===== config.mk =====
export PLATFORM = asap7
export DESIGN_NAME = hs_fork_tx
export DESIGN_NICKNAME = d
export VERILOG_FILES = /design/src/rtl/hs_fork_tx.sv
export SDC_FILE = /design/constraint.sdc
export NUM_CORES = 1
export LEC_CHECK = 0
export BUFFER_PORTS_ARGS = -buffer_cell BUFx2_ASAP7_75t_R
export CAP_MARGIN = 20
export CORE_UTILIZATION = 52
export CORNER = BC
export CTS_CLUSTER_SIZE = 8
export DETAILED_ROUTE_END_ITERATION = 8
export GPL_TIMING_DRIVEN = 1
export MAX_ROUTING_LAYER = M5
export PLACE_DENSITY = 0.79
export SETUP_SLACK_MARGIN = 40.0
export SKIP_LAST_GASP = 1
export SLEW_MARGIN = 30
export SYNTH_ARGS = -nofsm -noshare
export SYNTH_HDL_FRONTEND = slang
export SYNTH_SLANG_ARGS = --single-unit

===== constraint.sdc =====
# times in ps, capacitances in fF
create_clock -name clk_i -period 230 [get_ports clk_i]
set_input_delay 11.5 -clock clk_i [delete_from_list [all_inputs] [get_ports clk_i]]
set_output_delay 11.5 -clock clk_i [all_outputs]
set_load 1 [all_outputs]

===== src/rtl/hs_fork_tx.sv =====
// hs_fork_tx
// ----------
// Clocked 4-phase handshake transmitter. One token from the synchronous
// producer is broadcast on out_data_o with a single shared request req_o to
// OUT_NUM consumers. Their acknowledges are joined with C-element semantics:
// the block only moves when every acknowledge agrees (all high or all low).
//
// Ports
//   clk_i        system clock, all state changes on the rising edge
//   rst_i        synchronous active-high reset
//   in_valid_i   producer offers in_data_i
//   in_ready_o   block can take a token (transfer when valid && ready)
//   in_data_i    token from the producer
//   req_o        registered 4-phase request to all consumers
//   out_data_o   registered bundled data, stable while req_o is in flight
//   ack_i        per-consumer acknowledge, asynchronous to clk_i
//   busy_o       high in every state except IDLE
//   tok_cnt_o    count of completed 4-phase cycles (wraps)
//   err_o        sticky flag: an acknowledge was seen high while idle
//
// Configuration macro
//   HS_FORK_ACK_SYNC_EN  when defined, each ack bit goes through a 2-flop
//                        synchronizer (sampling latency 2 cycles). When not
//                        defined the acks are used combinationally and must
//                        come from the clk_i domain.

module hs_fork_tx #(
  parameter int OUT_NUM = 2,
  parameter int DATA_W  = 8,
  parameter int CNT_W   = 16
) (
  input  logic               clk_i,
  input  logic               rst_i,
  input  logic               in_valid_i,
  output logic               in_ready_o,
  input  logic [DATA_W-1:0]  in_data_i,
  output logic               req_o,
  output logic [DATA_W-1:0]  out_data_o,
  input  logic [OUT_NUM-1:0] ack_i,
  output logic               busy_o,
  output logic [CNT_W-1:0]   tok_cnt_o,
  output logic               err_o
);

  typedef enum logic [1:0] {
    DRAIN  = 2'd0,
    IDLE   = 2'd1,
    REQ_HI = 2'd2,
    REQ_LO = 2'd3
  } state_e;

  state_e              state_q;
  logic                req_q;
  logic [DATA_W-1:0]   outData_q;
  logic [CNT_W-1:0]    tokCnt_q;
  logic                err_q;

  logic [OUT_NUM-1:0]  ackSampled;
  logic                sampleValid;
  logic                aHi;
  logic                aLo;

`ifdef HS_FORK_ACK_SYNC_EN
  logic [OUT_NUM-1:0]  ackMeta_q;
  logic [OUT_NUM-1:0]  ackSync_q;
  logic [1:0]          syncFill_q;

  // Two-flop synchronizer per ack bit. syncFill_q tracks how many edges have
  // passed since reset so DRAIN does not trust the reset-zero contents of the
  // synchronizer; otherwise a consumer still holding ack high across a reset
  // would look idle and the FSM would leave DRAIN too early.
  always_ff @(posedge clk_i) begin
    if (rst_i) begin
      ackMeta_q  <= '0;
      ackSync_q  <= '0;
      syncFill_q <= '0;
    end else begin
      ackMeta_q  <= ack_i;
      ackSync_q  <= ackMeta_q;
      syncFill_q <= {syncFill_q[0], 1'b1};
    end
  end

  assign ackSampled  = ackSync_q;
  assign sampleValid = syncFill_q[1];
`else
  assign ackSampled  = ack_i;
  assign sampleValid = 1'b1;
`endif

  // C-element style join: all acks high or all acks low.
  assign aHi = &ackSampled;
  assign aLo = ~|ackSampled;

  // Main handshake FSM with registered req, data, counter and error flag.
  // out_data only loads on an accepted transfer, which keeps the bundled data
  // stable for the whole 4-phase cycle.
  always_ff @(posedge clk_i) begin
    if (rst_i) begin
      state_q   <= DRAIN;
      req_q     <= 1'b0;
      outData_q <= '0;
      tokCnt_q  <= '0;
      err_q     <= 1'b0;
    end else begin
      case (state_q)
        DRAIN: begin
          req_q <= 1'b0;
          if (sampleValid && aLo) begin
            state_q <= IDLE;
          end
        end
        IDLE: begin
          if (!aLo) begin
            err_q <= 1'b1;
          end
          if (in_valid_i) begin
            outData_q <= in_data_i;
            req_q     <= 1'b1;
            state_q   <= REQ_HI;
          end
        end
        REQ_HI: begin
          if (aHi) begin
            req_q   <= 1'b0;
            state_q <= REQ_LO;
          end
        end
        REQ_LO: begin
          if (aLo) begin
            tokCnt_q <= tokCnt_q + CNT_W'(1);
            state_q  <= IDLE;
          end
        end
        default: begin
          req_q   <= 1'b0;
          state_q <= DRAIN;
        end
      endcase
    end
  end

  assign in_ready_o = (state_q == IDLE);
  assign busy_o     = (state_q != IDLE);
  assign req_o      = req_q;
  assign out_data_o = outData_q;
  assign tok_cnt_o  = tokCnt_q;
  assign err_o      = err_q;

endmodule


==> results of run 1 <==
Yosys cell counts, drive strengths merged:
cell type,count
AND2,1
AND3,11
AO21,7
AO32,1
AOI21,5
AOI221,1
BUF,7
DFFHQN,28
INV,31
NAND2,15
NOR2,3
NOR3,1
OA21,1
OA211,9
OAI21,5
OR2,4
OR3,11
OR4,7
OR5,1
XNOR2,1
metal layers:
layer | GRT usage | vias to the layer above | wire length, microns
M5 | 0.0237 | 0 | 17
M1 | - | 592 | -
M2 | 0.150 | 708 | 142
M4 | 0.0170 | 18 | 20
M6 | - | 0 | 0
M7 | - | - | 0
M3 | 0.138 | 61 | 158
worst min-delay path by stage:
stage | start | to | slack (ps) | cells past startpoint
finish | in_data_i[3] | out_data_o[3] | 4 | 3
global route | in_data_i[4] | out_data_o[4] | 3 | 3
CTS | in_data_i[3] | out_data_o[3] | 4 | 3
detailed placement | rst_i | err_o | 29 | 2
global placement | rst_i | req_o | 28 | 2
floorplan | in_data_i[0] | out_data_o[0] | 23 | 1
repair_timing:
item / in CTS / in global routing
hold buffers: 11 / 0
setup buffers: 0 / 0
endpoints found under the hold margin: 13 / 0
through the flow:
stage	cells	power (mW)	area [sq um]
CTS	241	0.298	23.4
global route	241	0.304	23.4
detailed placement	227	0.231	22.4
floorplan	150	0.220	18.7
global placement	227	0.230	22.4
finish	241	0.295	23.4
cell usage in the layout (no fill, tap or decap), drive strengths merged, types with 4 or more instances in the layout:
master and n:
OR3 11, NAND2 15, INV 31, AOI21 5
OR2 4, AO21 7, OR4 7, OA211 9
AND3 11, OAI21 5, BUF 56, DFFHQN 28
state kept, by name, indices dropped and copies added, names as in the netlist:
signal,flops
err_o,1
out_data_o,8
req_o,1
state_q,2
tok_cnt_o,16
report_power, final:
part	internal (mW)	leakage [nW]	total, mW	switching [mW]
sequential	0.189	4.61	0.191	0.00277
clock	0.0180	0.130	0.0679	0.0499
combinational	0.0192	9.48	0.0361	0.0169
total	0.226	14.2	0.295	0.0695
worst reg2reg max path, stage delays in order, from the launching register on:
cell	delay, ps
DFFHQNx1	42
OR5x1	54
OR2x4	38
OR3x1	26
AOI221x1	13
cell type report:
type	count	share of cell area
Timing Repair Buffer	53	0.166
Multi-Input combinational cell	84	0.365
Tap cell	42	0.0524
Sequential cell	28	0.349
Clock buffer	3	0.00935
Inverter	31	0.0580
cells by family after synthesis:
kind of cell    synth area share
simple gates               0.274
buf+inv                    0.108
compound gates             0.174
flops                      0.436
xor+xnor                 0.00857
==> metrics.csv, run 1 <==
stage,metric,value,unit
run_status,status,"finished, final reports clean",
die,Top Ports,41,
timing,Fmax,5470,MHz
worst_setup_path,CP required,256,ps
layout,area of the multi-input gates,8.53,sq um
grt,Global Route Usage Sum,0.0882,
worst_setup_path,Worst R2R Setup Slack,47,ps
placed_design,post-DP HPWL,260,microns
worst_setup_path,RR Endpoint,tok_cnt_o[10],
worst_setup_path,reg-to-reg critical path startpoint,tok_cnt_o[0],
pwr,Pleak,14.2,nW
clocking,H-tree depth,1,
worst_setup_path,"slowest stage delay, CP",54,ps
die,Core Area,33.7,sq um
logic_synthesis,Mean Syn Cell Area,0.125,sq um
drt,total routed wirelength,338,microns
timing,part of the cycle the worst path needs,0.794,
drt,Iteration-0 DRC Markers,18,
worst_setup_path,Worst setup endpoint,tok_cnt_o[10],
placed_design,GP Congestion,0.546,
drt,drt first pass iters,2,
logic_synthesis,"top cells by area, synth","DFFHQNx1 44%, INVx1 7.2%, NAND2x1 7.0%",
worst_setup_path,Levels on crit path,4,
worst_setup_path,Bufs and invs on worst path,0,
timing,Tmin final,183,ps
timing,Worst slew margin,0.637,
logic_synthesis,number of distinct library cells after synthesis,26,
timing,Final Skew,2.78,ps
clocking,Num CTS Buffers,3,
grt,first-pass GRT wire length,595,microns
worst_setup_path,critical path arrival,208,ps
die,Die Ht,8.00,microns
timing,count of final hold-check violations,0,
timing,Final setup viols,0,
clocking,"Clk pin slew, worst setup/hold paths",31,ps
drt,Avg Vias per Cell,5.72,
worst_setup_path,type of origin of the critical path,flip-flop,
logic_synthesis,Mapped Area,18.7,sq um
layout,fin util,0.694,
worst_hold_path,worst hold path class,input port to flip-flop,
worst_setup_path,Critical-path top delay cell,OR5x1,
pwr,Power Dens Cells,12600,mW/mm^2
clocking,# clock sinks,28,
grt,vias in the first global route,1379,
timing,unrepaired setup endpoints after global routing,no,
worst_setup_path,critical path cell sequence,"OR5x1, OR2x4, OR3x1, AOI221x1",
placed_design,IO Port Bufs,40,
grt,GRT overflow,0,
clocking,root buf cell,BUFx2,
logic_synthesis,yosys warns,1,
layout,area growth from synthesis to layout,25.0,%
layout,sequential cell area,8.16,sq um
worst_setup_path,Crit path max-delay family,simple AND/OR/NAND/NOR gates,
pwr,VDD IR max,3.53,mV
clocking,worst skew pair latency,36,ps
job,max cap viols,0,
placed_design,Post-Place Setup Slack,51.4,ps
worst_setup_path,R2R depth,4,
die,Site Rows,21,
logic_synthesis,Cells after Synth,150,
timing,worst slew pin tran,116,ps
timing,Final Worst Setup Slack,47.3,ps
logic_synthesis,Synth Net Count,163,
timing,Final Max Slew Viols,0,
grt,largest net degree at the start of global routing,24,
timing,hold slack final,4.41,ps
logic_synthesis,Synth area leader,DFFHQNx1,
clocking,TritonCTS clock tree,built,
logic_synthesis,post-synthesis sequential area ratio,0.436,
drt,routed wire length per instance,1.40,microns
logic_synthesis,Yosys reg bits,28,
layout,# nets final,214,
logic_synthesis,Synth top area share,0.436,
die,die width,8.00,microns
layout,Antenna diodes,0,
die,die area,64.0,sq um
clocking,clk buf depth,2,
drt,DRT antenna net count,0,
layout,fillers,200,
layout,share of cells above drive strength 1,0.397,
worst_setup_path,crit path launch,tok_cnt_o[0],
worst_setup_path,Critical Path Sink Type,flip-flop,
worst_setup_path,critical path class,flip-flop to flip-flop,
timing,post-route setup TNS,0,ps
drt,drt drc,0,
clocking,PostCTS Resize Cnt,0,
worst_setup_path,CP Max Fanout,10,
drt,vias,1379,
die,Initial Util,0.555,
(Power assumes the default switching activity.)
==> run 2, diff against run 1 <==
Clock period 230 ps to 190 ps, I/O delays scaled along.
==> run 2 against run 1 <==
Clock-buffer cell count unchanged. Total power rose by 24%. Maximum frequency is 8.0% higher. Final cell count up 4.6%. Register-to-register slack worse by 26 ps. Final area is 6.0% higher. Clock skew rose by 0.73 ps. Via count increased by 8.3%. Sequential cell count stayed put. Die area is the same. Utilization up 4.2 points. Wire length grew 16%. Critical endpoint is now tok_cnt_o[12]. Largest power group unchanged.
==> metrics.csv, run 2 (synthesized netlist as in run 1, its figures left out) <==
stage,metric,value,unit
layout,fin util,0.736,
clocking,clk buf depth,2,
drt,Avg Vias per Cell,5.93,
pwr,Pleak,16.2,nW
die,Die Ht,8.00,microns
clocking,Num CTS Buffers,3,
placed_design,IO Port Bufs,40,
placed_design,Placed Instances,229,
worst_setup_path,CP required,218,ps
run_status,status,"finished, final reports clean",
die,die width,8.00,microns
die,Site Rows,21,
worst_setup_path,Critical Path Sink Type,flip-flop,
drt,Iteration-0 DRC Markers,31,
worst_setup_path,R2R depth,4,
job,max cap viols,0,
placed_design,"Cell Area, Placed",22.5,sq um
pwr,Pwr Total,0.367,mW
timing,post-route setup TNS,0,ps
timing,Final Max Slew Viols,0,
die,Initial Util,0.555,
timing,part of the cycle the worst path needs,0.890,
layout,"most common cell after layout, fill and taps aside",BUFx2,
grt,vias in the first global route,1452,
layout,Non-Filler Instances,252,
placed_design,post-DP HPWL,277,microns
timing,Worst slew margin,0.879,
grt,GRT overflow,0,
layout,max reg flops,16,
placed_design,Post-Place Setup Slack,10.0,ps
drt,drt first pass iters,2,
worst_hold_path,worst hold path class,input port to flip-flop,
drt,total routed wirelength,393,microns
timing,hold slack final,1.06,ps
clocking,root buf cell,BUFx2,
clocking,"Clk pin slew, worst setup/hold paths",33,ps
worst_setup_path,critical path class,flip-flop to flip-flop,
timing,Tmin final,169,ps
drt,DRT antenna net count,0,
grt,Global Route Usage Sum,0.0986,
clocking,# clock sinks,28,
grt,largest net degree at the start of global routing,19,
grt,first-pass GRT wire length,648,microns
placed_design,GP Congestion,0.537,
worst_setup_path,CP Max Fanout,5,
worst_setup_path,Worst setup endpoint,tok_cnt_o[12],
timing,Final Worst Setup Slack,20.9,ps
timing,unrepaired setup endpoints after global routing,yes,
die,Core Area,33.7,sq um
worst_setup_path,crit path launch,state_q[1],
drt,drt drc,0,
layout,# nets final,225,
pwr,VDD IR max,4.49,mV
drt,vias,1494,
timing,Final setup viols,0,
layout,area growth from synthesis to layout,32.5,%
timing,Final Skew,3.51,ps
layout,share of cells above drive strength 1,0.448,
timing,count of final hold-check violations,0,
clocking,worst skew pair latency,38,ps
worst_setup_path,RR Endpoint,tok_cnt_o[12],
drt,routed wire length per instance,1.56,microns
die,Top Ports,41,
die,die area,64.0,sq um
clocking,TritonCTS clock tree,built,
worst_setup_path,Worst R2R Setup Slack,21,ps
clocking,H-tree depth,1,
layout,most frequent cells in the layout,"53 x BUFx2, 29 x INVx1, 28 x DFFHQNx1",
timing,worst slew pin tran,38.8,ps
layout,Antenna diodes,0,
timing,Fmax,5920,MHz
worst_setup_path,type of origin of the critical path,flip-flop,
layout,Final Cell Area,24.8,sq um
worst_setup_path,reg-to-reg critical path startpoint,state_q[1],
pwr,Power Dens Cells,14800,mW/mm^2
worst_setup_path,critical path arrival,197,ps
layout,fillers,184,
==> run 2: worst max-delay path, cell delays in order (launching register included) <==
cell	delay [ps]
DFFHQNx1	47
OR5x2	45
OR3x2	32
OR3x1	26
AOI21x1	10
==> run 2: routing by layer <==
metal | routed length, microns | GRT usage
M6 | 0 | -
M3 | 194 | 0.156
M4 | 33 | 0.0207
M7 | 0 | -
M5 | 14 | 0.0237
M2 | 150 | 0.167
==> run 2: worst min-delay path by stage <==
stage	startpoint	endpoint	slack, ps	cells after the start
after floorplan	in_data_i[0]	out_data_o[0]	21	1
after global placement	rst_i	req_o	26	2
after detailed placement	rst_i	req_o	26	2
after CTS	in_data_i[5]	out_data_o[5]	1	3
after global routing	in_data_i[2]	out_data_o[2]	0.6	3
final	in_data_i[2]	out_data_o[2]	1	3
==> run 2: repair_timing <==
action,CTS,global route
gates resized for setup,4,6
gates cloned,1,1
hold buffers,11,0
pin swaps,3,10
hold endpoints to repair,13,0
setup buffers,3,4
endpoints found under the setup margin,23,20
==> run 2: area by class of cell <==
| cell class | instances | area, sq um | area share |
|---|---|---|---|
| Timing Repair Buffer | 62 | 4.69 | 0.189 |
| Sequential cell | 28 | 8.16 | 0.329 |
| Tap cell | 42 | 1.22 | 0.0494 |
| Inverter | 31 | 1.40 | 0.0565 |
| Multi-Input combinational cell | 86 | 9.08 | 0.366 |
| Clock buffer | 3 | 0.219 | 0.00882 |
==> run 2: power by group <==
part | internal, mW | switching [mW] | leakage [nW]
registers | 0.228 | 0.00378 | 4.61
logic | 0.0259 | 0.0228 | 11.4
clock network | 0.0218 | 0.0640 | 0.130
total | 0.276 | 0.0905 | 16.2
==> run 3, diff against run 2 <==
--- a/config.mk
+++ b/config.mk
@@ -15,3 +15,3 @@
 export MAX_ROUTING_LAYER = M5
-export PLACE_DENSITY = 0.79
+export PLACE_DENSITY = 0.83
 export SETUP_SLACK_MARGIN = 40.0
==> constraint.sdc (replaced) <==
# times in ps, capacitances in fF
create_clock -name clk_i -period 190 [get_ports clk_i]
set_input_delay 38 -clock clk_i [delete_from_list [all_inputs] [get_ports clk_i]]
set_output_delay 38 -clock clk_i [all_outputs]
set_load 1 [all_outputs]
==> run 3 against run 2 <==
Final cell count rose by 3.6%. Maximum frequency fell by 2.0%. Global-route usage fell by 0.19 points. Highest routed layer unchanged. First-iteration DRC count fell by 9.7%. Setup slack got worse by 3.4 ps. Critical path type unchanged. Critical path depth rose by 1. Via count rose by 4.0%. Largest power group unchanged. Clock skew fell by 0.65 ps. Die area did not move. Clock power fell by 2%.
==> metrics.csv, run 3 (synthesized netlist as in run 1, its figures left out) <==
stage,metric,value,unit
timing,Worst slew margin,0.886,
clocking,Num CTS Buffers,3,
drt,Avg Vias per Cell,5.95,
die,Initial Util,0.555,
worst_setup_path,Critical Path Sink Type,flip-flop,
layout,area growth from synthesis to layout,38.4,%
timing,part of the cycle the worst path needs,0.908,
layout,share of cells above drive strength 1,0.489,
clocking,TritonCTS clock tree,built,
timing,post-route setup TNS,0,ps
worst_setup_path,CP Max Fanout,9,
grt,largest net degree at the start of global routing,19,
drt,total routed wirelength,400,microns
layout,Antenna diodes,0,
layout,area of the multi-input gates,8.98,sq um
worst_setup_path,critical path class,flip-flop to flip-flop,
worst_setup_path,type of origin of the critical path,flip-flop,
grt,vias in the first global route,1429,
pwr,VDD IR max,5.40,mV
timing,Final setup viols,0,
timing,Fmax,5800,MHz
pwr,Pleak,19.1,nW
job,max cap viols,0,
die,Site Rows,21,
timing,worst slew pin tran,36.6,ps
drt,drt drc,0,
layout,# nets final,234,
timing,Final Skew,2.87,ps
layout,max reg flops,16,
die,Top Ports,41,
worst_hold_path,worst hold path class,input port to flip-flop,
run_status,status,"finished, final reports clean",
worst_setup_path,CP required,218,ps
layout,"most common cell after layout, fill and taps aside",BUFx3,
grt,GRT overflow,0,
clocking,H-tree depth,1,
clocking,worst skew pair latency,37,ps
timing,unrepaired setup endpoints after global routing,yes,
grt,first-pass GRT wire length,628,microns
grt,Global Route Usage Sum,0.0968,
timing,Final Max Slew Viols,0,
clocking,root buf cell,BUFx2,
pwr,Power Dens Cells,14000,mW/mm^2
drt,Iteration-0 DRC Markers,28,
worst_setup_path,critical path arrival,200,ps
die,die area,64.0,sq um
timing,count of final hold-check violations,0,
clocking,# clock sinks,28,
placed_design,IO Port Bufs,40,
clocking,CTS hold repair buffers,0,
timing,Tmin final,172,ps
drt,DRT antenna net count,0,
layout,fillers,171,
drt,vias,1554,
placed_design,GP Congestion,0.546,
timing,hold slack final,11.2,ps
die,die width,8.00,microns
drt,routed wire length per instance,1.53,microns
layout,sequential cell area,8.18,sq um
placed_design,post-DP HPWL,270,microns
clocking,clk buf depth,2,
die,Core Area,33.7,sq um
clocking,"Clk pin slew, worst setup/hold paths",31,ps
die,Die Ht,8.00,microns
drt,drt first pass iters,2,
layout,most frequent cells in the layout,"42 x BUFx3, 31 x BUFx2, 27 x DFFHQNx1",
==> run 3: power breakdown <==
part | leakage [nW] | internal [mW] | switching (mW)
Sequential | 4.65 | 0.228 | 0.00341
Combinational | 14.3 | 0.0246 | 0.0218
Clock | 0.130 | 0.0218 | 0.0626
Total | 19.1 | 0.275 | 0.0878
==> run 3: timing repair <==
action	in CTS	in global routing
pin swaps	3	4
setup buffers	11	13
gates cloned	0	2
endpoints found under the hold margin	0	0
setup endpoints to repair	33	35
gates resized for setup	15	7
==> run 3: cell type report <==
type,count,area share
Timing Repair Buffer,71,0.226
Tap cell,42,0.0473
Multi-Input combinational cell,86,0.347
Clock buffer,3,0.00845
Inverter,31,0.0552
Sequential cell,28,0.316
==> run 3: through the flow <==
| stage | power, mW | worst slack, ps | cells | util | area [sq um] |
|---|---|---|---|---|---|
| after CTS | 0.359 | 20.0 | 246 | 0.722 | 24.3 |
| after global placement | 0.279 | 2.98 | 232 | 0.679 | 22.9 |
| after detailed placement | 0.280 | 0.805 | 232 | 0.679 | 22.9 |
| after floorplan | 0.267 | 10.9 | 150 | - | 18.8 |
| after global routing | 0.372 | 15.1 | 261 | 0.769 | 25.9 |
| final | 0.363 | 17.5 | 261 | 0.769 | 25.9 |
==> run 3: routing by layer <==
| layer | global-route usage | wire [microns] | up-vias |
|---|---|---|---|
| M1 | - | - | 633 |
| M2 | 0.159 | 154 | 787 |
| M3 | 0.152 | 189 | 111 |
| M4 | 0.0220 | 38 | 23 |
| M5 | 0.0296 | 17 | 0 |
| M6 | - | 0 | 0 |
| M7 | - | 0 | - |
==> run 3: worst max-delay path: stages (launching register included) <==
cell      delay (ps)
DFFHQNx1          42
OR5x1             35
BUFx6f            17
OR3x2             30
OR3x1             26
AOI21x1           10
==> run 3: path summary, 6_finish.rpt <==
kind	startpoint	end	slack (ps)	cells after the start
max	state_q[0]	tok_cnt_o[12]	18	5
min	rst_i	err_o	11	2
max reg2reg	state_q[0]	tok_cnt_o[12]	18	5
min reg2reg	err_o	err_o	38	1
